This run uses the ASAP7 PDK with modified .lib files. The gates' delay, capacitance and power values were changed, so the results differ from those of the original ASAP7. The other PDK files (.lef, .gds, wire RC) are unchanged.

--- src/rtl/load_store_unit.sv ---
// Memory-access stage: takes a load/store with a precomputed effective address,
// drives a single-outstanding req/gnt/rvalid data-memory port with byte strobes,
// and returns aligned, sign/zero-extended load data for writeback. Misaligned
// and illegal-width accesses raise a one-cycle exception pulse instead of issuing.
module load_store_unit #(
    parameter int WIDTH     = 32,
    parameter int REG_WIDTH = 5
) (
    input  logic                 clk,
    input  logic                 reset,
    input  logic                 ex_valid,
    output logic                 ex_ready,
    input  logic                 ex_is_load,
    input  logic                 ex_is_store,
    input  logic [2:0]           ex_funct3,
    input  logic [WIDTH-1:0]     ex_addr,
    input  logic [WIDTH-1:0]     ex_wdata,
    input  logic [REG_WIDTH-1:0] ex_rd,
    output logic                 mem_req,
    output logic                 mem_we,
    output logic [WIDTH-1:0]     mem_addr,
    output logic [3:0]           mem_wstrb,
    output logic [WIDTH-1:0]     mem_wdata,
    input  logic                 mem_gnt,
    input  logic                 mem_rvalid,
    input  logic [WIDTH-1:0]     mem_rdata,
    output logic                 wb_valid,
    output logic [REG_WIDTH-1:0] wb_rd,
    output logic [WIDTH-1:0]     wb_data,
    output logic                 store_done,
    output logic                 exc_misaligned,
    output logic                 exc_illegal,
    output logic [WIDTH-1:0]     exc_addr
);

    typedef enum logic [1:0] {
        IDLE   = 2'd0,
        REQ    = 2'd1,
        WAIT_R = 2'd2
    } state_t;

    state_t               state_r;
    logic                 is_load_r;
    logic [2:0]           funct3_r;
    logic [1:0]           offset_r;
    logic [REG_WIDTH-1:0] rd_r;

    logic                 accept_s;
    logic                 op_s;
    logic                 illegal_s;
    logic                 misaligned_s;
    logic [3:0]           wstrb_s;
    logic [WIDTH-1:0]     wdata_s;

    // Legal width encodings: loads allow B/H/W/BU/HU, stores only B/H/W.
    function automatic logic legal_f(input logic is_load, input logic [2:0] f3);
        logic ok;
        case (f3)
            3'b000, 3'b001, 3'b010: ok = 1'b1;
            3'b100, 3'b101:         ok = is_load;
            default:                ok = 1'b0;
        endcase
        return ok;
    endfunction

    // Pick the addressed byte/half out of the read word and extend it.
    function automatic logic [31:0] extract_f(input logic [31:0] word,
                                              input logic [2:0]  f3,
                                              input logic [1:0]  off);
        logic [7:0]  b;
        logic [15:0] h;
        logic [31:0] r;
        case (off)
            2'b00:   b = word[7:0];
            2'b01:   b = word[15:8];
            2'b10:   b = word[23:16];
            2'b11:   b = word[31:24];
            default: b = 8'h00;
        endcase
        h = off[1] ? word[31:16] : word[15:0];
        case (f3)
            3'b000:  r = {{24{b[7]}}, b};
            3'b001:  r = {{16{h[15]}}, h};
            3'b010:  r = word;
            3'b100:  r = {24'h000000, b};
            3'b101:  r = {16'h0000, h};
            default: r = 32'h00000000;
        endcase
        return r;
    endfunction

    assign ex_ready = (state_r == IDLE);
    assign accept_s = ex_valid && (state_r == IDLE);

    // Decode the presented op: fault checks plus store lane placement.
    always_comb begin
        op_s         = ex_is_load || ex_is_store;
        illegal_s    = !legal_f(ex_is_load, ex_funct3);
        misaligned_s = 1'b0;
        wstrb_s      = 4'b0000;
        wdata_s      = {WIDTH{1'b0}};
        case (ex_funct3[1:0])
            2'b01:   misaligned_s = ex_addr[0];
            2'b10:   misaligned_s = (ex_addr[1:0] != 2'b00);
            default: misaligned_s = 1'b0;
        endcase
        case (ex_funct3[1:0])
            2'b00: begin
                wstrb_s = 4'b0001 << ex_addr[1:0];
                wdata_s = {4{ex_wdata[7:0]}};
            end
            2'b01: begin
                wstrb_s = 4'b0011 << ex_addr[1:0];
                wdata_s = {2{ex_wdata[15:0]}};
            end
            2'b10: begin
                wstrb_s = 4'b1111;
                wdata_s = ex_wdata;
            end
            default: begin
                wstrb_s = 4'b0000;
                wdata_s = {WIDTH{1'b0}};
            end
        endcase
    end

    // Access FSM with registered memory, writeback and exception outputs.
    always_ff @(posedge clk) begin
        if (reset) begin
            state_r        <= IDLE;
            is_load_r      <= 1'b0;
            funct3_r       <= 3'b000;
            offset_r       <= 2'b00;
            rd_r           <= {REG_WIDTH{1'b0}};
            mem_req        <= 1'b0;
            mem_we         <= 1'b0;
            mem_addr       <= {WIDTH{1'b0}};
            mem_wstrb      <= 4'b0000;
            mem_wdata      <= {WIDTH{1'b0}};
            wb_valid       <= 1'b0;
            wb_rd          <= {REG_WIDTH{1'b0}};
            wb_data        <= {WIDTH{1'b0}};
            store_done     <= 1'b0;
            exc_misaligned <= 1'b0;
            exc_illegal    <= 1'b0;
            exc_addr       <= {WIDTH{1'b0}};
        end else begin
            wb_valid       <= 1'b0;
            store_done     <= 1'b0;
            exc_misaligned <= 1'b0;
            exc_illegal    <= 1'b0;
            case (state_r)
                IDLE: begin
                    if (accept_s && op_s) begin
                        if (illegal_s) begin
                            exc_illegal <= 1'b1;
                            exc_addr    <= ex_addr;
                        end else if (misaligned_s) begin
                            exc_misaligned <= 1'b1;
                            exc_addr       <= ex_addr;
                        end else begin
                            state_r   <= REQ;
                            is_load_r <= ex_is_load;
                            funct3_r  <= ex_funct3;
                            offset_r  <= ex_addr[1:0];
                            rd_r      <= ex_rd;
                            mem_req   <= 1'b1;
                            mem_we    <= !ex_is_load;
                            mem_addr  <= {ex_addr[WIDTH-1:2], 2'b00};
                            mem_wstrb <= ex_is_load ? 4'b0000 : wstrb_s;
                            mem_wdata <= ex_is_load ? {WIDTH{1'b0}} : wdata_s;
                        end
                    end
                end
                REQ: begin
                    if (mem_gnt) begin
                        mem_req <= 1'b0;
                        if (is_load_r) begin
                            state_r <= WAIT_R;
                        end else begin
                            state_r    <= IDLE;
                            store_done <= 1'b1;
                        end
                    end
                end
                WAIT_R: begin
                    if (mem_rvalid) begin
                        state_r  <= IDLE;
                        wb_valid <= 1'b1;
                        wb_rd    <= rd_r;
                        wb_data  <= extract_f(mem_rdata, funct3_r, offset_r);
                    end
                end
                default: begin
                    state_r <= IDLE;
                    mem_req <= 1'b0;
                end
            endcase
        end
    end

endmodule

--- config.mk ---
export PLATFORM = asap7
export DESIGN_NAME = load_store_unit
export DESIGN_NICKNAME = d
export VERILOG_FILES = /design/src/rtl/load_store_unit.sv
export SDC_FILE = /design/constraint.sdc
export NUM_CORES = 1
export LEC_CHECK = 0
export ABC_AREA = 1
export BUFFER_PORTS_ARGS = -buffer_cell BUFx2_ASAP7_75t_R
export CAP_MARGIN = 10
export CORE_AREA = 3 3 26 20.5
export CORNER = TC
export CTS_BUF_LIST = BUFx4_ASAP7_75t_R
export DETAILED_ROUTE_END_ITERATION = 10
export DIE_AREA = 0 0 29 23.5
export GPL_ROUTABILITY_DRIVEN = 0
export PLACE_DENSITY = 0.62
export SLEW_MARGIN = 20
export SYNTH_ARGS = -nofsm -noshare
export SYNTH_HDL_FRONTEND = slang
export SYNTH_SLANG_ARGS = --single-unit
export TC_NLDM_LIB_FILES = /design/modified/asap7sc7p5t_AO_RVT_TT_nldm_211120.lib /design/modified/asap7sc7p5t_INVBUF_RVT_TT_nldm_220122.lib /design/modified/asap7sc7p5t_OA_RVT_TT_nldm_211120.lib /design/modified/asap7sc7p5t_SIMPLE_RVT_TT_nldm_211120.lib /design/modified/asap7sc7p5t_SEQ_RVT_TT_nldm_220123.lib
export TNS_END_PERCENT = 20
--- constraint.sdc ---
# times in ps, capacitances in fF
create_clock -name clk -period 550 [get_ports clk]
set_input_delay 82.5 -clock clk [delete_from_list [all_inputs] [get_ports clk]]
set_output_delay 82.5 -clock clk [all_outputs]
set_load 5 [all_outputs]
--- asap7_excerpts/config.mk ---
# Some lines of asap7/config.mk
# A value set with ?= is a default, which the design's own settings replace.
export DONT_USE_CELLS          = *x1p*_ASAP7* *xp*_ASAP7*
export DONT_USE_CELLS          += SDF* ICG*
export MIN_ROUTING_LAYER       ?= M2
export MIN_CLK_ROUTING_LAYER   ?= M4
export MAX_ROUTING_LAYER       ?= M7
--- asap7_excerpts/tech.lef ---
# Some lines of asap7/lef/asap7_tech_1x_201209.lef
LAYER M2
  TYPE ROUTING ;
  DIRECTION HORIZONTAL ;
  WIDTH 0.018 ;
  PITCH 0.045 0.036 ;
END M2
LAYER M3
  TYPE ROUTING ;
  DIRECTION VERTICAL ;
  PITCH 0.036 ;
  WIDTH 0.018 ;
END M3
LAYER M4
  TYPE ROUTING ;
  DIRECTION HORIZONTAL ;
  PITCH 0.048 ;
  WIDTH 0.024 ;
END M4
LAYER M5
  TYPE ROUTING ;
  DIRECTION VERTICAL ;
  PITCH 0.048 ;
  WIDTH 0.024 ;
END M5
LAYER M6
  TYPE ROUTING ;
  DIRECTION HORIZONTAL ;
  PITCH 0.064 ;
  WIDTH 0.032 ;
END M6
LAYER M7
  TYPE ROUTING ;
  DIRECTION VERTICAL ;
  PITCH 0.064 ;
  WIDTH 0.032 ;
  TYPE ROUTING ;
  DIRECTION VERTICAL ;
END M7
# Some lines of asap7/lef/asap7sc7p5t_28_R_1x_220121a.lef
SITE asap7sc7p5t
  CLASS CORE ;
  SIZE 0.054 BY 0.270 ;
END asap7sc7p5t
--- asap7_excerpts/setRC.tcl ---
# Some lines of asap7/setRC.tcl
# kohm/um and fF/um, for estimates until the routed wires are extracted.
set_layer_rc -layer M2 -resistance 4.62311E-02 -capacitance 1.84542E-01
set_layer_rc -layer M3 -resistance 3.63251E-02 -capacitance 1.53955E-01
set_layer_rc -layer M4 -resistance 2.03083E-02 -capacitance 1.89434E-01
set_layer_rc -layer M5 -resistance 1.93005E-02 -capacitance 1.71593E-01
set_layer_rc -layer M6 -resistance 1.18619E-02 -capacitance 1.76146E-01
set_layer_rc -layer M7 -resistance 1.25311E-02 -capacitance 1.47030E-01
set_wire_rc -signal -resistance 3.23151E-02 -capacitance 1.73323E-01
set_wire_rc -clock -resistance 5.13971E-02 -capacitance 1.44549E-01
--- asap7_excerpts/modified/cells.lib ---
/* modified .lib: these are not the original PDK's values */
/* Excerpt of the modified library that the flow read. Cells: for some kinds of gate, the type with
   the most instances after synthesis of run 1. Some cells of the worst setup path after synthesis
   of run 1 are included. Some of that path's arcs have their delay table, with only the index
   points near the path's slews and loads. Of an arc's conditions, only those that set its delay on
   the path are kept. Further tables are examples, with their first few index points only. Units and
   nominal conditions, the same in each file, are given once. Everything else is left out. */
/* /design/modified/asap7sc7p5t_AO_RVT_TT_nldm_211120.lib (modified) */
library (asap7sc7p5t_AO_RVT_TT_nldm_211120) {
  delay_model : table_lookup;
  capacitive_load_unit (1,ff);
  leakage_power_unit : "1pW";
  time_unit : "1ps";
  voltage_unit : "1V";
  nom_voltage : 0.7;
  lu_table_template (delay_template_7x7_x1) {
    variable_1 : input_net_transition;
    variable_2 : total_output_net_capacitance;
  }
  power_lut_template (power_template_7x7_x1) {
    variable_1 : input_transition_time;
    variable_2 : total_output_net_capacitance;
  }
  cell (AO22x2_ASAP7_75t_R) {
    area : 0.1458;
    pin (Y) {
      direction : output;
      function : "(A1 * A2) + (B1 * B2)";
      timing () {
        related_pin : "B2";
        timing_sense : positive_unate;
        timing_type : combinational;
        when : "(!A1 * A2 * B1)";
        cell_fall (delay_template_7x7_x1) {
          index_1 ("10, 20");
          index_2 ("2.88, 5.76");
          values ( \
            "15.7354, 18.7545", \
            "17.3118, 20.3238" \
          );
        }
      }
    }
    pin (A1) {
      direction : input;
      capacitance : 0.744883;
    }
    pin (A2) {
      direction : input;
      capacitance : 0.81567;
    }
    pin (B1) {
      direction : input;
      capacitance : 0.797319;
    }
    pin (B2) {
      direction : input;
      capacitance : 0.853941;
    }
  }
  cell (AOI21x1_ASAP7_75t_R) {
    area : 0.11664;
    leakage_power () {
      value : 121.881;
    }
    pin (Y) {
      direction : output;
      function : "(!A1 * !B) + (!A2 * !B)";
      internal_power () {
        related_pin : "B";
        when : "(!A1 * !A2)";
        rise_power (power_template_7x7_x1) {
          index_1 ("5, 10");
          index_2 ("0.36, 0.72");
          values ( \
            "0.294242, 0.298821", \
            "0.287578, 0.293272" \
          );
        }
      }
    }
    pin (A1) {
      direction : input;
      capacitance : 1.62428;
    }
    pin (A2) {
      direction : input;
      capacitance : 1.4064;
    }
    pin (B) {
      direction : input;
      capacitance : 1.65618;
    }
  }
}
/* /design/modified/asap7sc7p5t_INVBUF_RVT_TT_nldm_220122.lib (modified) */
library (asap7sc7p5t_INVBUF_RVT_TT_nldm_211120) {
  lu_table_template (delay_template_7x7_x1) {
    variable_1 : input_net_transition;
    variable_2 : total_output_net_capacitance;
  }
  cell (BUFx2_ASAP7_75t_R) {
    area : 0.0729;
    leakage_power () {
      value : 216.917;
    }
    pin (Y) {
      direction : output;
      function : "A";
    }
    pin (A) {
      direction : input;
      capacitance : 0.731962;
    }
  }
  cell (BUFx6f_ASAP7_75t_R) {
    area : 0.1458;
    pin (Y) {
      direction : output;
      function : "A";
      timing () {
        related_pin : "A";
        timing_sense : positive_unate;
        timing_type : combinational;
        cell_rise (delay_template_7x7_x1) {
          index_1 ("40, 80");
          index_2 ("5.76, 11.52, 23.04, 46.08");
          values ( \
            "17.1301, 19.8313, 24.8582, 34.6082", \
            "21.4856, 24.2337, 29.2671, 39.0407" \
          );
        }
      }
    }
    pin (A) {
      direction : input;
      capacitance : 1.64793;
    }
  }
  cell (INVx1_ASAP7_75t_R) {
    area : 0.04374;
    leakage_power () {
      value : 42.9734;
    }
    pin (Y) {
      direction : output;
      function : "!A";
      timing () {
        related_pin : "A";
        timing_sense : negative_unate;
        timing_type : combinational;
        cell_rise (delay_template_7x7_x1) {
          index_1 ("5, 10, 20");
          index_2 ("0.72, 1.44, 2.88");
          values ( \
            "5.59479, 7.97141, 12.6162", \
            "7.04648, 9.40888, 14.0234", \
            "9.39049, 12.3676, 17.1433" \
          );
        }
      }
    }
    pin (A) {
      direction : input;
      capacitance : 0.632327;
    }
  }
}
/* /design/modified/asap7sc7p5t_OA_RVT_TT_nldm_211120.lib (modified) */
library (asap7sc7p5t_OA_RVT_TT_nldm_211120) {
  lu_table_template (delay_template_7x7_x1) {
    variable_1 : input_net_transition;
    variable_2 : total_output_net_capacitance;
  }
  cell (OA21x2_ASAP7_75t_R) {
    area : 0.10206;
    leakage_power () {
      value : 154.705;
    }
    pin (Y) {
      direction : output;
      function : "(A1 * B) + (A2 * B)";
    }
    pin (A1) {
      direction : input;
      capacitance : 0.698902;
    }
    pin (A2) {
      direction : input;
      capacitance : 0.736963;
    }
    pin (B) {
      direction : input;
      capacitance : 0.721544;
    }
  }
  cell (OAI21x1_ASAP7_75t_R) {
    area : 0.11664;
    pin (Y) {
      direction : output;
      function : "(!A1 * !A2) + (!B)";
      timing () {
        related_pin : "A2";
        timing_sense : negative_unate;
        timing_type : combinational;
        cell_rise (delay_template_7x7_x1) {
          index_1 ("10, 20, 40");
          index_2 ("5.76, 11.52");
          values ( \
            "24.153, 41.315", \
            "26.2187, 43.3545", \
            "30.334, 47.6117" \
          );
        }
      }
    }
    pin (A1) {
      direction : input;
      capacitance : 1.40162;
    }
    pin (A2) {
      direction : input;
      capacitance : 1.20015;
    }
    pin (B) {
      direction : input;
      capacitance : 1.57587;
    }
  }
}
/* /design/modified/asap7sc7p5t_SIMPLE_RVT_TT_nldm_211120.lib (modified) */
library (asap7sc7p5t_SIMPLE_RVT_TT_nldm_211120) {
  lu_table_template (delay_template_7x7_x1) {
    variable_1 : input_net_transition;
    variable_2 : total_output_net_capacitance;
  }
  power_lut_template (power_template_7x7_x1) {
    variable_1 : input_transition_time;
    variable_2 : total_output_net_capacitance;
  }
  cell (AND2x2_ASAP7_75t_R) {
    area : 0.08748;
    leakage_power () {
      value : 137.803;
    }
    pin (Y) {
      direction : output;
      function : "(A * B)";
      timing () {
        related_pin : "A";
        timing_sense : positive_unate;
        timing_type : combinational;
        cell_rise (delay_template_7x7_x1) {
          index_1 ("5, 10");
          index_2 ("1.44, 2.88");
          values ( \
            "17.4632, 20.6834", \
            "18.5518, 21.7623" \
          );
        }
      }
    }
    pin (A) {
      direction : input;
      capacitance : 0.608991;
    }
    pin (B) {
      direction : input;
      capacitance : 0.663166;
    }
  }
  cell (NAND2x1_ASAP7_75t_R) {
    area : 0.08748;
    leakage_power () {
      value : 88.4984;
    }
    pin (Y) {
      direction : output;
      function : "(!A) + (!B)";
      timing () {
        related_pin : "B";
        timing_sense : negative_unate;
        timing_type : combinational;
        cell_fall (delay_template_7x7_x1) {
          index_1 ("5, 10, 20");
          index_2 ("0.72, 1.44, 2.88");
          values ( \
            "4.10905, 5.45566, 8.07736", \
            "5.13055, 6.47293, 9.08113", \
            "6.43595, 8.25854, 11.1798" \
          );
        }
      }
      internal_power () {
        related_pin : "B";
        rise_power (power_template_7x7_x1) {
          index_1 ("5, 10, 20");
          index_2 ("0.72, 1.44, 2.88");
          values ( \
            "0.133788, 0.13911, 0.14342", \
            "0.128524, 0.132694, 0.137517", \
            "0.123317, 0.12649, 0.131296" \
          );
        }
      }
    }
    pin (A) {
      direction : input;
      capacitance : 1.34665;
    }
    pin (B) {
      direction : input;
      capacitance : 1.34685;
    }
  }
  cell (NOR2x1_ASAP7_75t_R) {
    area : 0.08748;
    leakage_power () {
      value : 113.247;
    }
    pin (Y) {
      direction : output;
      function : "(!A * !B)";
      timing () {
        related_pin : "A";
        timing_sense : negative_unate;
        timing_type : combinational;
        cell_rise (delay_template_7x7_x1) {
          index_1 ("5, 10, 20");
          index_2 ("0.72, 1.44, 2.88");
          values ( \
            "8.45149, 11.0064, 16.0395", \
            "9.82071, 12.3957, 17.455", \
            "11.9946, 14.86, 19.9464" \
          );
        }
      }
    }
    pin (A) {
      direction : input;
      capacitance : 1.07146;
    }
    pin (B) {
      direction : input;
      capacitance : 1.08838;
    }
  }
  cell (OR2x2_ASAP7_75t_R) {
    area : 0.08748;
    pin (Y) {
      direction : output;
      function : "(A) + (B)";
      timing () {
        related_pin : "B";
        timing_sense : positive_unate;
        timing_type : combinational;
        cell_fall (delay_template_7x7_x1) {
          index_1 ("10, 20");
          index_2 ("1.44, 2.88, 5.76");
          values ( \
            "18.797, 21.4676, 25.9092", \
            "21.3109, 23.982, 28.4273" \
          );
        }
      }
    }
    pin (A) {
      direction : input;
      capacitance : 0.653665;
    }
    pin (B) {
      direction : input;
      capacitance : 0.671786;
    }
  }
  cell (OR3x1_ASAP7_75t_R) {
    area : 0.08748;
    leakage_power () {
      value : 78.0413;
    }
    pin (Y) {
      direction : output;
      function : "(A) + (B) + (C)";
    }
    pin (A) {
      direction : input;
      capacitance : 0.763047;
    }
    pin (B) {
      direction : input;
      capacitance : 0.71345;
    }
    pin (C) {
      direction : input;
      capacitance : 0.713819;
    }
  }
  cell (TIELOx1_ASAP7_75t_R) {
    area : 0.04374;
    leakage_power () {
      value : 1.37414;
    }
    pin (L) {
      direction : output;
      function : "0";
    }
  }
}
/* /design/modified/asap7sc7p5t_SEQ_RVT_TT_nldm_220123.lib (modified) */
library (asap7sc7p5t_SEQ_RVT_TT_nldm_220123) {
  lu_table_template (delay_template_7x7) {
    variable_1 : input_net_transition;
    variable_2 : total_output_net_capacitance;
  }
  power_lut_template (passive_power_template_7x1) {
    variable_1 : input_transition_time;
  }
  cell (DFFHQNx1_ASAP7_75t_R) {
    area : 0.2916;
    leakage_power () {
      value : 211.358;
    }
    pin (QN) {
      direction : output;
      function : "IQN";
      timing () {
        related_pin : "CLK";
        timing_sense : non_unate;
        timing_type : rising_edge;
        cell_rise (delay_template_7x7) {
          index_1 ("5, 10");
          index_2 ("0.72, 1.44");
          values ( \
            "34.6953, 38.3013", \
            "35.9724, 39.5824" \
          );
        }
      }
    }
    pin (CLK) {
      direction : input;
      capacitance : 0.498473;
      internal_power () {
        when : "(!D * !QN)";
        fall_power (passive_power_template_7x1) {
          index_1 ("5, 10");
          values ( \
            "0.447593, 0.444916" \
          );
        }
      }
    }
    pin (D) {
      direction : input;
      capacitance : 0.586763;
    }
    ff (IQN,IQNN) {
      clocked_on : "CLK";
      next_state : "!D";
    }
  }
}
Results with the modified .lib:
Word-level counts from Yosys, hierarchy flattened:

Index checks and enable logic that the tools add are counted.

* bits of input ports: 111
* logic and storage cells: 95
* register bits after elaboration: 154

* equality and inequality tests: 21
* muxes and demuxes: 27
* reduce and logical (&&, ||, !) cells: 21
* bitwise logic cells: 7
* shifts and indexed selects: 2

Operators with widths (count)
* one-hot mux 32 bit (5 select lines): 1
* two-way mux 32 bit: 3
* one-hot mux 32 bit (3 select lines): 1
* one-hot mux 8 bit (4 select lines): 1
* two-way mux 16 bit: 1
* equality test 3 bit (second input constant): 4
* two-way mux 2 bit: 6
* one-hot mux 4 bit (3 select lines): 1
* AND reduction 5 bit: 2
* OR reduction 3 bit: 3
* equality test 2 bit (second input constant): 4
* two-way mux 1 bit: 8
* inequality test 2 bit (second input constant): 4
* NOT 1 bit: 7
* equality test 2 x 1 -> 1 bit (second input constant): 3
* equality test 3 x 1 -> 1 bit (second input constant): 2
* equality test 3 x 2 -> 1 bit (second input constant): 2
* logical NOT 2 bit: 3
* logical NOT 3 bit: 2
* one-hot mux 2 bit (3 select lines): 1
* two-way mux 4 bit: 1
* inequality test 2 x 1 -> 1 bit (second input constant): 2
* one-hot mux 1 bit (2 select lines): 2
* AND reduction 4 bit: 1
* 11 further kinds: 13

Logic depth before layout (Yosys ltp):

Gate-level depths: netlist of run 1.

* depth in word-level cells: 6
* depth in mapped cells: 10

Worst setup path before layout of run 1:

Ideal clock, no wire load.

* kind: input to register
* start: input ex_addr[0]
* end: register exc_addr[0]
* data required time: 535.2 ps
* buffers on the path: 3
* stages on the path: 8
* data arrival time: 218.8 ps
* slack: 316.3 ps
* setup time: 14.8 ps
* cell sequence: BUFx3 -> OR2x2 -> BUFx2 -> AO22x2 -> OAI21x1 -> BUFx6f -> NAND2x1 -> AOI21x1

* longest elaborated chain between the ends: 4
* elaborated cells between the ends (all ways): 6

Ends and longest elaborated chain
* start, declared: RTL line 16 `input logic [WIDTH-1:0] ex_addr,`
* nonzero test 2 bit: RTL line 104 `2'b10: misaligned_s = (ex_addr[1:0] != 2'b00);`
* one-hot mux 1 bit (2 select lines): RTL line 102 `case (ex_funct3[1:0])`
* inequality test 2 bit (no line)
* AND reduction 3 bit (no line)
* end signal, assigned: RTL line 146 `exc_addr <= {WIDTH{1'b0}};`
* end signal, assigned: RTL line 157 `exc_addr <= ex_addr;`
* end signal, assigned: RTL line 160 `exc_addr <= ex_addr;`
* end, declared: RTL line 33 `output logic [WIDTH-1:0] exc_addr`

Several ways; a longest one is shown, not always the timed one. The select of a mux whose other input is x is not followed.
A chain may end at the register's enable or synchronous reset.

Worst setup path after layout of run 1:

* start: register state_r[1]
* end: register exc_addr[7]

* longest elaborated chain between the ends: 4

Ends and longest elaborated chain
* start, declared: RTL line 42 `state_t state_r;`
* start signal, assigned: RTL line 130 `state_r <= IDLE;`
* start signal, assigned: RTL line 162 `state_r <= REQ;`
* start signal, assigned: RTL line 179 `state_r <= WAIT_R;`
* logical NOT 2 bit *: RTL line 93, 152
* logical AND 1 bit: RTL line 93 `assign accept_s = ex_valid && (state_r == IDLE);`
* logical AND 1 bit: RTL line 154 `if (accept_s && op_s) begin`
* AND reduction 3 bit (no line) *

Every way passes the cells marked *; elsewhere a longest branch is shown, timed or not.

The excerpt's cells in the synthesized netlist of run 1:

Instances and area
* AOI21x1: count 192, area of all instances 22.395 sq um
* NAND2x1: count 191, area of all instances 16.709 sq um
* INVx1: count 175, area of all instances 7.654 sq um
* DFFHQNx1: count 154, area of all instances 44.906 sq um
* BUFx2: count 53, area of all instances 3.864 sq um
* OA21x2: count 23, area of all instances 2.347 sq um
* OAI21x1: count 17, area of all instances 1.983 sq um
* NOR2x1: count 11, area of all instances 0.962 sq um
* AND2x2: count 8, area of all instances 0.700 sq um
* BUFx6f: count 5, area of all instances 0.729 sq um
* OR3x1: count 2, area of all instances 0.175 sq um
* AO22x2: count 1, area of all instances 0.146 sq um
* OR2x2: count 1, area of all instances 0.087 sq um
* TIELOx1: count 1, area of all instances 0.044 sq um
* types not in the excerpt (16): count 198, area of all instances 18.823 sq um
* total: count 1032, area of all instances 121.524 sq um

Cell delays on the worst setup path before layout of run 1:

Ideal clock, no wire load.

* kind: input to register
* input arrival: 82.5 ps

Arcs
* BUFx3: arc A to Y, edge in and out fall to fall, input transition 0.0 ps, load 8.71 fF, arc delay 15.3 ps, arrival at the output 97.8 ps
* OR2x2: arc B to Y, edge in and out fall to fall, input transition 15.0 ps, load 0.73 fF, arc delay 18.8 ps, arrival at the output 116.6 ps
* BUFx2: arc A to Y, edge in and out fall to fall, input transition 6.9 ps, load 7.05 fF, arc delay 18.6 ps, arrival at the output 135.2 ps
* AO22x2: arc B2 to Y, edge in and out fall to fall, input transition 17.5 ps, load 3.99 fF, arc delay 18.1 ps, arrival at the output 153.3 ps
* OAI21x1: arc A2 to Y, edge in and out fall to rise, input transition 10.5 ps, load 7.63 fF, arc delay 29.8 ps, arrival at the output 183.1 ps
* BUFx6f: arc A to Y, edge in and out rise to rise, input transition 55.7 ps, load 13.45 fF, arc delay 22.4 ps, arrival at the output 205.5 ps
* NAND2x1: arc B to Y, edge in and out rise to fall, input transition 15.8 ps, load 1.41 fF, arc delay 7.4 ps, arrival at the output 212.9 ps
* AOI21x1: arc A2 to Y, edge in and out fall to rise, input transition 10.8 ps, load 0.59 fF, arc delay 5.9 ps, arrival at the output 218.8 ps

* data arrival time: 218.8 ps
* data required time: 535.2 ps
* slack: 316.3 ps

Results with the modified .lib:
==> results.json, run 1 <==
{
  "grt_max_degree": 60,
  "netSwitchingFraction_pct": 42.6,
  "cts_max_level": 4,
  "synth_seq_cells": 154,
  "max_slew_margin_pct": 26.9,
  "crit_family": "buffers and inverters",
  "leakagePower_nw": 141,
  "slew_violations": 0,
  "num_io_pins": 255,
  "internal-power_mw": 0.374,
  "cts_setup_buffers": 0,
  "max_freq_mhz": 2870,
  "diodes": 0,
  "dp_hpwl_mm": 2.86,
  "setup_viol": 0,
  "placed_area_sq_um": 139,
  "criticalPathCategory": "reg2reg",
  "peakVddDrop_mv": 1.83,
  "power_frac_comb_pct": 25.7,
  "crit_fanout": 41,
  "grt_pass1_wl_mm": 5.26,
  "rsz0062_at_grt": "no",
  "power.switching_mw": 0.278,
  "crit_path_end_kind": "flip-flop",
  "maxCapViolations": 0,
  "path_clk_slew_ps": 19,
  "viasPerCell": 6.74,
  "critical-path-max-stage-delay_ps": 72,
  "tns_ps": 0,
  "clockPowerShare_pct": 31.9,
  "vias": 9307,
  "cp.arrival_ps": 394,
  "cp_cell_sequence": "NAND2x1 -> INVx2 -> NAND2x1 -> INVx2 -> OAI21x1 -> BUFx3 -> NAND2x1 -> AOI21x1",
  "yosysSeqAreaShare_pct": 37.0,
  "start_util_pct": 31.1,
  "ant_nets": 0,
  "drt_iter0_drc": 137,
  "cts_buffer_depth": 2,
  "tightest_slew_ps": 234,
  "final.min_clock_period_ps": 349,
  "finClkSkew_ps": 3.64,
  "fin_nets": 1353,
  "grt_pass1_vias": 8619,
  "clock_sinks": 154,
  "drive_gt1_share_pct": 27.5,
  "hold_path_class": "reg2reg",
  "maxUsedRoutingLayer": "M5",
  "whs_ps": 34.1,
  "cts_tree": "built",
  "cts_hold_buf": 0,
  "numCtsBuffers": 17,
  "drc": 0,
  "crit_buf_inv": 3,
  "cts.repair.resized": 0,
  "dp.cells": 1348,
  "port-buffer-count": 252,
  "wl_m3_mm": 1.43,
  "cts-root-buf": "BUFx4",
  "synth_warnings": 1,
  "cp-start-kind": "flip-flop",
  "powerDensity_nw_per_um2": 4560,
  "status": "finished clean",
  "fin_area_sq_um": 143,
  "dieArea_sq_um": 682,
  "syn2layout_area_growth_pct": 17.8,
  "wl_per_cell_um": 2.65,
  "synthDistinctLibCells": 30,
  "syn_inst": 1032,
  "netlist_area_sq_um": 122,
  "wl_m4_um": 525,
  "drtPass1Iterations": 4,
  "die_y_um": 23.5,
  "insertion_delay_ps": 51,
  "worst_ep_required_time_ps": 595,
  "fp-row-count": 63,
  "die_x_um": 29,
  "m2_length_mm": 1.39,
  "gr-usage-all-layers_pct": 6.34,
  "coreArea_sq_um": 390,
  "avgSynthCellArea_sq_um": 0.118,
  "seqPwrFrac_pct": 42.3,
  "hold_violations": 0,
  "path_common_cell": "NAND2x1",
  "grt_remaining_overflow": 0,
  "fin_cells": 1381,
  "worst_path_max_delay_cell": "INVx2",
  "wl_mm": 3.66,
  "min_period_over_period_pct": 63.4
}
[routing by layer]
metal	global-route usage [%]	up-vias
M4	4.56	173
M7	0	-
M5	3.37	0
M1	-	3688
M2	13.3	4934
M3	10.4	512
M6	0	0
[metrics by stage]
stage	util, %	total power [mW]	setup slack [ps]
floorplan	-	0.417	316
global placement	35.5	0.453	179
detailed placement	35.6	0.454	176
CTS	36.5	0.658	212
global route	36.7	0.675	190
finish	36.7	0.652	201
[cell type report]
cell class | count | area, sq um
Sequential cell | 154 | 44.9
Clock inverter | 15 | 2.04
Timing Repair Buffer | 267 | 20.4
Tap cell | 126 | 3.67
Multi-Input combinational cell | 616 | 62.1
Fill cell | 1993 | 247
Tie cell | 2 | 0.0875
Inverter | 184 | 8.19
Clock buffer | 17 | 1.74
[synth_stat cells]
master / n / area share (%)
NAND3x1: 2 / 0.26
AO31x2: 1 / 0.19
AND5x1: 1 / 0.096
BUFx2: 53 / 3.2
AND3x1: 3 / 0.22
AOI221x1: 1 / 0.17
NAND2x2: 1 / 0.12
AO21x1: 142 / 10
INVx3: 1 / 0.060
DFFHQNx1: 154 / 37
NOR2x1: 11 / 0.79
AO22x2: 1 / 0.12
TIELOx1: 1 / 0.036
OAI21x1: 17 / 1.6
OR3x1: 2 / 0.14
NOR2x2: 2 / 0.24
NAND2x1: 191 / 14
OA21x2: 23 / 1.9
AO22x1: 1 / 0.11
AND4x1: 1 / 0.084
AOI211x1: 6 / 0.86
AND2x2: 8 / 0.58
AOI22x1: 9 / 1.1
BUFx4f: 1 / 0.096
BUFx6f: 5 / 0.60
BUFx3: 18 / 1.3
AOI21x1: 192 / 18
INVx2: 8 / 0.38
INVx1: 175 / 6.3
OR2x2: 1 / 0.072
[cells by family (layout without fill, tap and decap cells)]
group                  after synthesis  count (layout)  synth area share [%]
AO/OA/AOI/OAI                      393             393                  34.7
AND/OR/NAND/NOR                    223             223                  16.4
flip-flops                         154             154                  37.0
other                                1               2                0.0360
buffers and inverters              261             483                  11.9
[state kept, by name, summed over array words and instances (netlist names), 2 cells and up]
| register | count |
|---|---|
| mem_wdata | 32 |
| mem_wstrb | 4 |
| rd_r | 5 |
| exc_addr | 32 |
| offset_r | 2 |
| mem_addr | 30 |
| wb_rd | 5 |
| state_r | 2 |
| wb_data | 32 |
| funct3_r | 3 |
[cells in the final DEF (no fill, tap or decap), types with 6 or more instances in the layout]
cell,count
AND2x2,8
AO21x1,142
AOI211x1,6
AOI21x1,192
AOI22x1,9
BUFx2,251
BUFx3,10
BUFx4,17
DFFHQNx1,154
INVx1,175
INVx2,9
INVx4,6
NAND2x1,191
NOR2x1,11
OA21x2,23
OAI21x1,17
[final timing paths]
| kind | startpoint | slack (ps) | cells past startpoint | end |
|---|---|---|---|---|
| hold / removal | rd_r[1]$_SDFFE_PP0P_ | 34 | 1 | wb_rd[1]$_SDFFE_PP0P_ |
| hold reg to reg | rd_r[1]$_SDFFE_PP0P_ | 34 | 1 | wb_rd[1]$_SDFFE_PP0P_ |
| setup / recovery | state_r[1]$_SDFFE_PP0P_ | 201 | 8 | exc_addr[7]$_SDFFE_PP0P_ |
| setup reg to reg | state_r[1]$_SDFFE_PP0P_ | 201 | 8 | exc_addr[7]$_SDFFE_PP0P_ |
[power by group through the flow]
stage	Sequential, mW	Clock (mW)	Combinational [mW]
after floorplan	0.284	0	0.132
after global placement	0.286	0	0.167
after detailed placement	0.286	0	0.168
after CTS	0.276	0.213	0.169
after global routing	0.276	0.224	0.176
final	0.276	0.208	0.168
(Power assumes the default switching activity.)
==> inputs of run 2 (changes only) <==
Clock period 550 ps to 323 ps, I/O delays scaled along.
Results with the modified .lib:
==> run 2 against run 1 <==
Sequential cell count unchanged. Worst setup slack got worse by 110 ps. Critical path depth down 1. Cell count grew 0.36%. Register-to-register slack lost 110 ps. Clock skew increased by 0.89 ps. Global-route usage grew 0.13 points. Maximum frequency up 49%. Critical path type unchanged. First-iteration DRC count down 31%. Sequential power rose by 71%. Largest power group unchanged. Total power increased by 65%.
==> results.json, run 2 (synthesized netlist as in run 1, its figures left out) <==
{
  "start_util_pct": 31.1,
  "syn2layout_area_growth_pct": 17.2,
  "tightest_slew_ps": 178,
  "drc": 0,
  "hp-start": "mem_rdata[13]",
  "powerDensity_nw_per_um2": 7560,
  "seqCellArea_sq_um": 44.9,
  "dp_hpwl_mm": 2.88,
  "insertion_delay_ps": 51,
  "vias": 9270,
  "dieArea_sq_um": 682,
  "cp_cell_sequence": "INVx1 -> BUFx3 -> NAND2x1 -> AO21x1 -> OAI21x1 -> AOI22x1 -> AOI21x1",
  "cts.repair.resized": 0,
  "status": "finished clean",
  "fp-row-count": 63,
  "cts_setup_buffers": 0,
  "viasPerCell": 6.69,
  "wl_mm": 3.70,
  "whs_path_depth": 3,
  "num_io_pins": 255,
  "worst_path_max_delay_cell": "DFFHQNx1",
  "max_freq_mhz": 4280,
  "gr-usage-all-layers_pct": 6.46,
  "hold_path_class": "in2reg",
  "cp.arrival_ps": 279,
  "min_period_over_period_pct": 72.3,
  "final.min_clock_period_ps": 233,
  "leakagePower_nw": 141,
  "ff2ff_setup_slack_ps": 90,
  "cts-root-buf": "BUFx4",
  "cts_hold_buf": 0,
  "diodes": 0,
  "hold_violations": 0,
  "peakVddDrop_mv": 3.07,
  "cts_tree": "built",
  "die_y_um": 23.5,
  "setup_ws_ps": 89.6,
  "pre_cts_ws_ps": 67.9,
  "crit_path_end_kind": "flip-flop",
  "grt_max_degree": 81,
  "final_common_cell": "BUFx2",
  "reg2reg_to": "wb_data[27]$_SDFFE_PP0P_",
  "ant_nets": 0,
  "clock_sinks": 154,
  "r2r-start": "offset_r[1]$_SDFFE_PP0P_",
  "grt_remaining_overflow": 0,
  "worst_ep_required_time_ps": 368,
  "setup_viol": 0,
  "maxCapViolations": 0,
  "mostFrequentLayoutCells": "BUFx2 (251), AOI21x1 (192), NAND2x1 (191)",
  "port-buffer-count": 252,
  "finClkSkew_ps": 4.53,
  "criticalPathCategory": "reg2reg",
  "top_regs": "exc_addr x32, mem_wdata x32, wb_data x32",
  "min_to": "wb_data[13]$_SDFFE_PP0P_",
  "drive_gt1_share_pct": 27.6,
  "drt_iter0_drc": 95,
  "ff2ff_path_depth": 7,
  "fillers": 1958,
  "rsz0062_at_grt": "no",
  "cts_buffer_depth": 2,
  "wl_per_cell_um": 2.67,
  "cts_max_level": 4,
  "grt_pass1_vias": 8593,
  "die_x_um": 29,
  "grt_pass1_wl_mm": 5.36,
  "path_clk_slew_ps": 19,
  "critical-path-max-stage-delay_ps": 65,
  "crit_fanout": 16,
  "crit_family": "compound AO/OA/AOI/OAI gates",
  "max_slew_margin_pct": 44.5,
  "drtPass1Iterations": 4,
  "fin_nets": 1358,
  "slew_violations": 0,
  "numCtsBuffers": 17,
  "coreArea_sq_um": 390,
  "tns_ps": 0,
  "multiInputGateArea_sq_um": 62.1,
  "cp-start-kind": "flip-flop",
  "crit_buf_inv": 2
}
## run 2: cell count changes in the layout (fill, tap and decap cells not counted)
cell and change:
INVx2 +5, BUFx3 +2, BUFx24 -1, CKINVDCx8 -1
INVx1 +2, INVx4 -4, BUFx6f +5, CKINVDCx6p67 -2
BUFx10 -1
## run 2: how the worst max path moves through the flow
| stage | from | end | slack, ps | cells after the start |
|---|---|---|---|---|
| after global routing | offset_r[1]$_SDFFE_PP0P_ | wb_data[20]$_SDFFE_PP0P_ | 80 | 7 |
| after CTS | offset_r[1]$_SDFFE_PP0P_ | wb_data[27]$_SDFFE_PP0P_ | 90 | 7 |
| after global placement | ex_funct3[1] | mem_addr[19]$_SDFFE_PP0P_ | 70 | 9 |
| after detailed placement | ex_funct3[1] | mem_addr[17]$_SDFFE_PP0P_ | 68 | 9 |
| after floorplan | ex_addr[0] | exc_addr[0]$_SDFFE_PP0P_ | 123 | 8 |
| final | offset_r[1]$_SDFFE_PP0P_ | wb_data[27]$_SDFFE_PP0P_ | 90 | 7 |
## run 2: through the flow
step	std cells	hold WS [ps]	power (mW)	util (%)	instance area [sq um]
floorplan	1033	37.2	0.709	-	122
global placement	1354	37.9	0.774	35.8	140
detailed placement	1354	38.2	0.775	35.8	140
CTS	1386	4.67	1.09	36.5	142
global route	1386	4.04	1.12	36.5	142
finish	1386	8.09	1.08	36.5	142
## run 2: cell type report
class                   count  share of cell area (%)
multi-input cells         616                    43.6
flip-flops and latches    154                    31.5
repair buffers            272                    14.5
inverters                 184                    5.76
well taps                 126                    2.58
clock buffers              17                    1.22
clock inverters            15                   0.737
tie cells                   2                  0.0614
## run 2: worst register-to-register path: stages, from the launching register on
cell	delay, ps
DFFHQNx1	65
INVx1	15
BUFx3	22
NAND2x1	15
AO21x1	13
OAI21x1	20
AOI22x1	59
AOI21x1	19
## run 2: layer usage
metal  global-route usage [%]  wire length (um)
M3                       10.4              1440
M2                       13.5              1380
M4                       4.81               549
M6                          0                 0
M5                       3.58               333
M7                          0                 0
## run 2: power by group
part	switching [mW]	leakage [nW]	internal, mW	total (mW)
Combinational	0.213	106	0.0726	0.286
Clock	0.227	4.13	0.0933	0.320
Sequential	0.0100	31.2	0.461	0.471
Total	0.450	141	0.627	1.08
==> inputs of run 3 (changes only) <==
Clock period 323 ps to 219 ps, I/O delays scaled along.
Results with the modified .lib:
==> run 3 against run 2 <==
Wire length grew 1.3%. Largest cell class unchanged. Largest power group unchanged. Cell count grew 5.8%. Die area is the same. Utilization grew 1.9 points. Sequential share of layout area shrank 1.6 points. Maximum frequency grew 6.9%. Worst hold slack lost 3.9 ps. Critical path type unchanged. First-iteration DRC count grew 39%. Critical path depth is the same.
==> results.json, run 3 (synthesized netlist as in run 1, its figures left out) <==
{
  "viasPerCell": 6.65,
  "dieArea_sq_um": 682,
  "drc": 0,
  "cts-root-buf": "BUFx4",
  "vias": 9751,
  "ff2ff_path_depth": 7,
  "die_y_um": 23.5,
  "maxCapViolations": 0,
  "hold_violations": 0,
  "slew_violations": 0,
  "mostFrequentLayoutCells": "BUFx2 (315), AOI21x1 (192), NAND2x1 (191)",
  "numCtsBuffers": 17,
  "fin_area_sq_um": 150,
  "grt_pass1_vias": 9125,
  "wl_per_cell_um": 2.56,
  "min_period_over_period_pct": 99.7,
  "grt_pass1_wl_mm": 5.46,
  "port-buffer-count": 252,
  "fin_nets": 1439,
  "r2r-start": "state_r[1]$_SDFFE_PP0P_",
  "min_to": "mem_wdata[26]$_SDFFE_PP0P_",
  "top_regs": "exc_addr x32, mem_wdata x32, wb_data x32",
  "tightest_slew_ps": 150,
  "cts_max_level": 4,
  "powerDensity_nw_per_um2": 11000,
  "grt_max_degree": 61,
  "ant_nets": 0,
  "worst_ep_required_time_ps": 258,
  "path_clk_slew_ps": 19,
  "cts_tree": "built",
  "tns_ps": 0,
  "final_util_pct": 38.4,
  "drt_iter0_drc": 132,
  "placed_area_sq_um": 142,
  "drtPass1Iterations": 3,
  "hold_path_class": "in2reg",
  "reg2reg_to": "mem_wdata[16]$_SDFFE_PP0P_",
  "diodes": 0,
  "fp-row-count": 63,
  "whs_ps": 4.17,
  "crit_fanout": 60,
  "syn2layout_area_growth_pct": 23.3,
  "num_io_pins": 255,
  "wl_mm": 3.75,
  "ff2ff_setup_slack_ps": 0.6,
  "max_slew_margin_pct": 53.1,
  "coreArea_sq_um": 390,
  "cts_buffer_depth": 2,
  "criticalPathCategory": "reg2reg",
  "grt_remaining_overflow": 0,
  "p_total_mw": 1.65,
  "peakVddDrop_mv": 5.20,
  "leakagePower_nw": 155,
  "whs_path_depth": 5,
  "crit_path_end_kind": "flip-flop",
  "insertion_delay_ps": 51,
  "clock_sinks": 154,
  "final_common_cell": "BUFx2",
  "hp-start": "ex_wdata[26]",
  "cp-start-kind": "flip-flop",
  "start_util_pct": 31.1,
  "gr-usage-all-layers_pct": 6.52,
  "final.min_clock_period_ps": 218,
  "setup_viol": 0,
  "finClkSkew_ps": 4.30,
  "status": "finished clean",
  "drive_gt1_share_pct": 32.1,
  "cp.arrival_ps": 258,
  "max_freq_mhz": 4580,
  "dp_hpwl_mm": 2.93,
  "die_x_um": 29
}
[run 3: changes by cell type in the layout (fill, tap and decap cells not counted), moves of 2 or more]
| cell | previous run | this run |
|---|---|---|
| BUFx24 | 0 | 2 |
| INVx2 | 14 | 10 |
| INVx5 | 1 | 3 |
| BUFx2 | 251 | 315 |
| BUFx3 | 12 | 26 |
[run 3: timing repair]
action / in CTS / in global routing
hold buffers: 56 / 8
hold endpoints to repair: 79 / 8
gates resized for setup: 0 / 1
setup buffers: 0 / 1
endpoints found under the setup margin: 0 / 29
[run 3: power by group]
part | internal, mW | switching [mW] | total, mW
Sequential | 0.679 | 0.0149 | 0.693
Combinational | 0.129 | 0.325 | 0.454
Clock | 0.146 | 0.355 | 0.501
Total | 0.953 | 0.695 | 1.65
[run 3: worst max-delay path by stage]
stage                             start                         end  slack, ps  cells after the start
4_1_cts        offset_r[1]$_SDFFE_PP0P_    wb_data[26]$_SDFFE_PP0P_          9                      7
6_report        state_r[1]$_SDFFE_PP0P_  mem_wdata[16]$_SDFFE_PP0P_        0.6                      7
2_1_floorplan   state_r[1]$_SDFFE_PP0P_    exc_addr[0]$_SDFFE_PP0P_         23                      8
5_1_grt         state_r[1]$_SDFFE_PP0P_  mem_wdata[16]$_SDFFE_PP0P_      -0.07                      7
3_3_place_gp   offset_r[1]$_SDFFE_PP0P_    wb_data[26]$_SDFFE_PP0P_         17                      7
3_5_place_dp   offset_r[1]$_SDFFE_PP0P_    wb_data[26]$_SDFFE_PP0P_         15                      7
[run 3: layout make-up]
cell class	instances	area [sq um]
Clock buffer	17	1.74
Fill cell	2016	241
Tie cell	2	0.0875
Clock inverter	15	1.47
Multi-Input combinational cell	616	62.1
Inverter	184	8.21
Tap cell	126	3.67
Sequential cell	154	44.9
Timing Repair Buffer	353	27.6
[run 3: critical path, cell delays in order, from the launching register on]
cell	delay [ps]
DFFHQNx1	49
NAND2x1	13
INVx2	13
NAND2x1	21
INVx3	20
BUFx24	21
AO21x1	23
AOI21x1	6
[run 3: per-stage QoR]
stage,setup WS [ps],cells
2_1_floorplan,22.9,1033
3_3_place_gp,16.8,1370
3_5_place_dp,14.9,1370
4_1_cts,8.70,1458
5_1_grt,-0.0732,1467
6_report,0.589,1467
[run 3: metal layers]
layer	track usage, %	vias up	wire (um)
M1	-	3860	-
M7	0	-	0
M6	0	0	0
M2	14.1	5204	1440
M3	10.9	513	1520
M5	2.89	2	280
M4	4.46	172	509
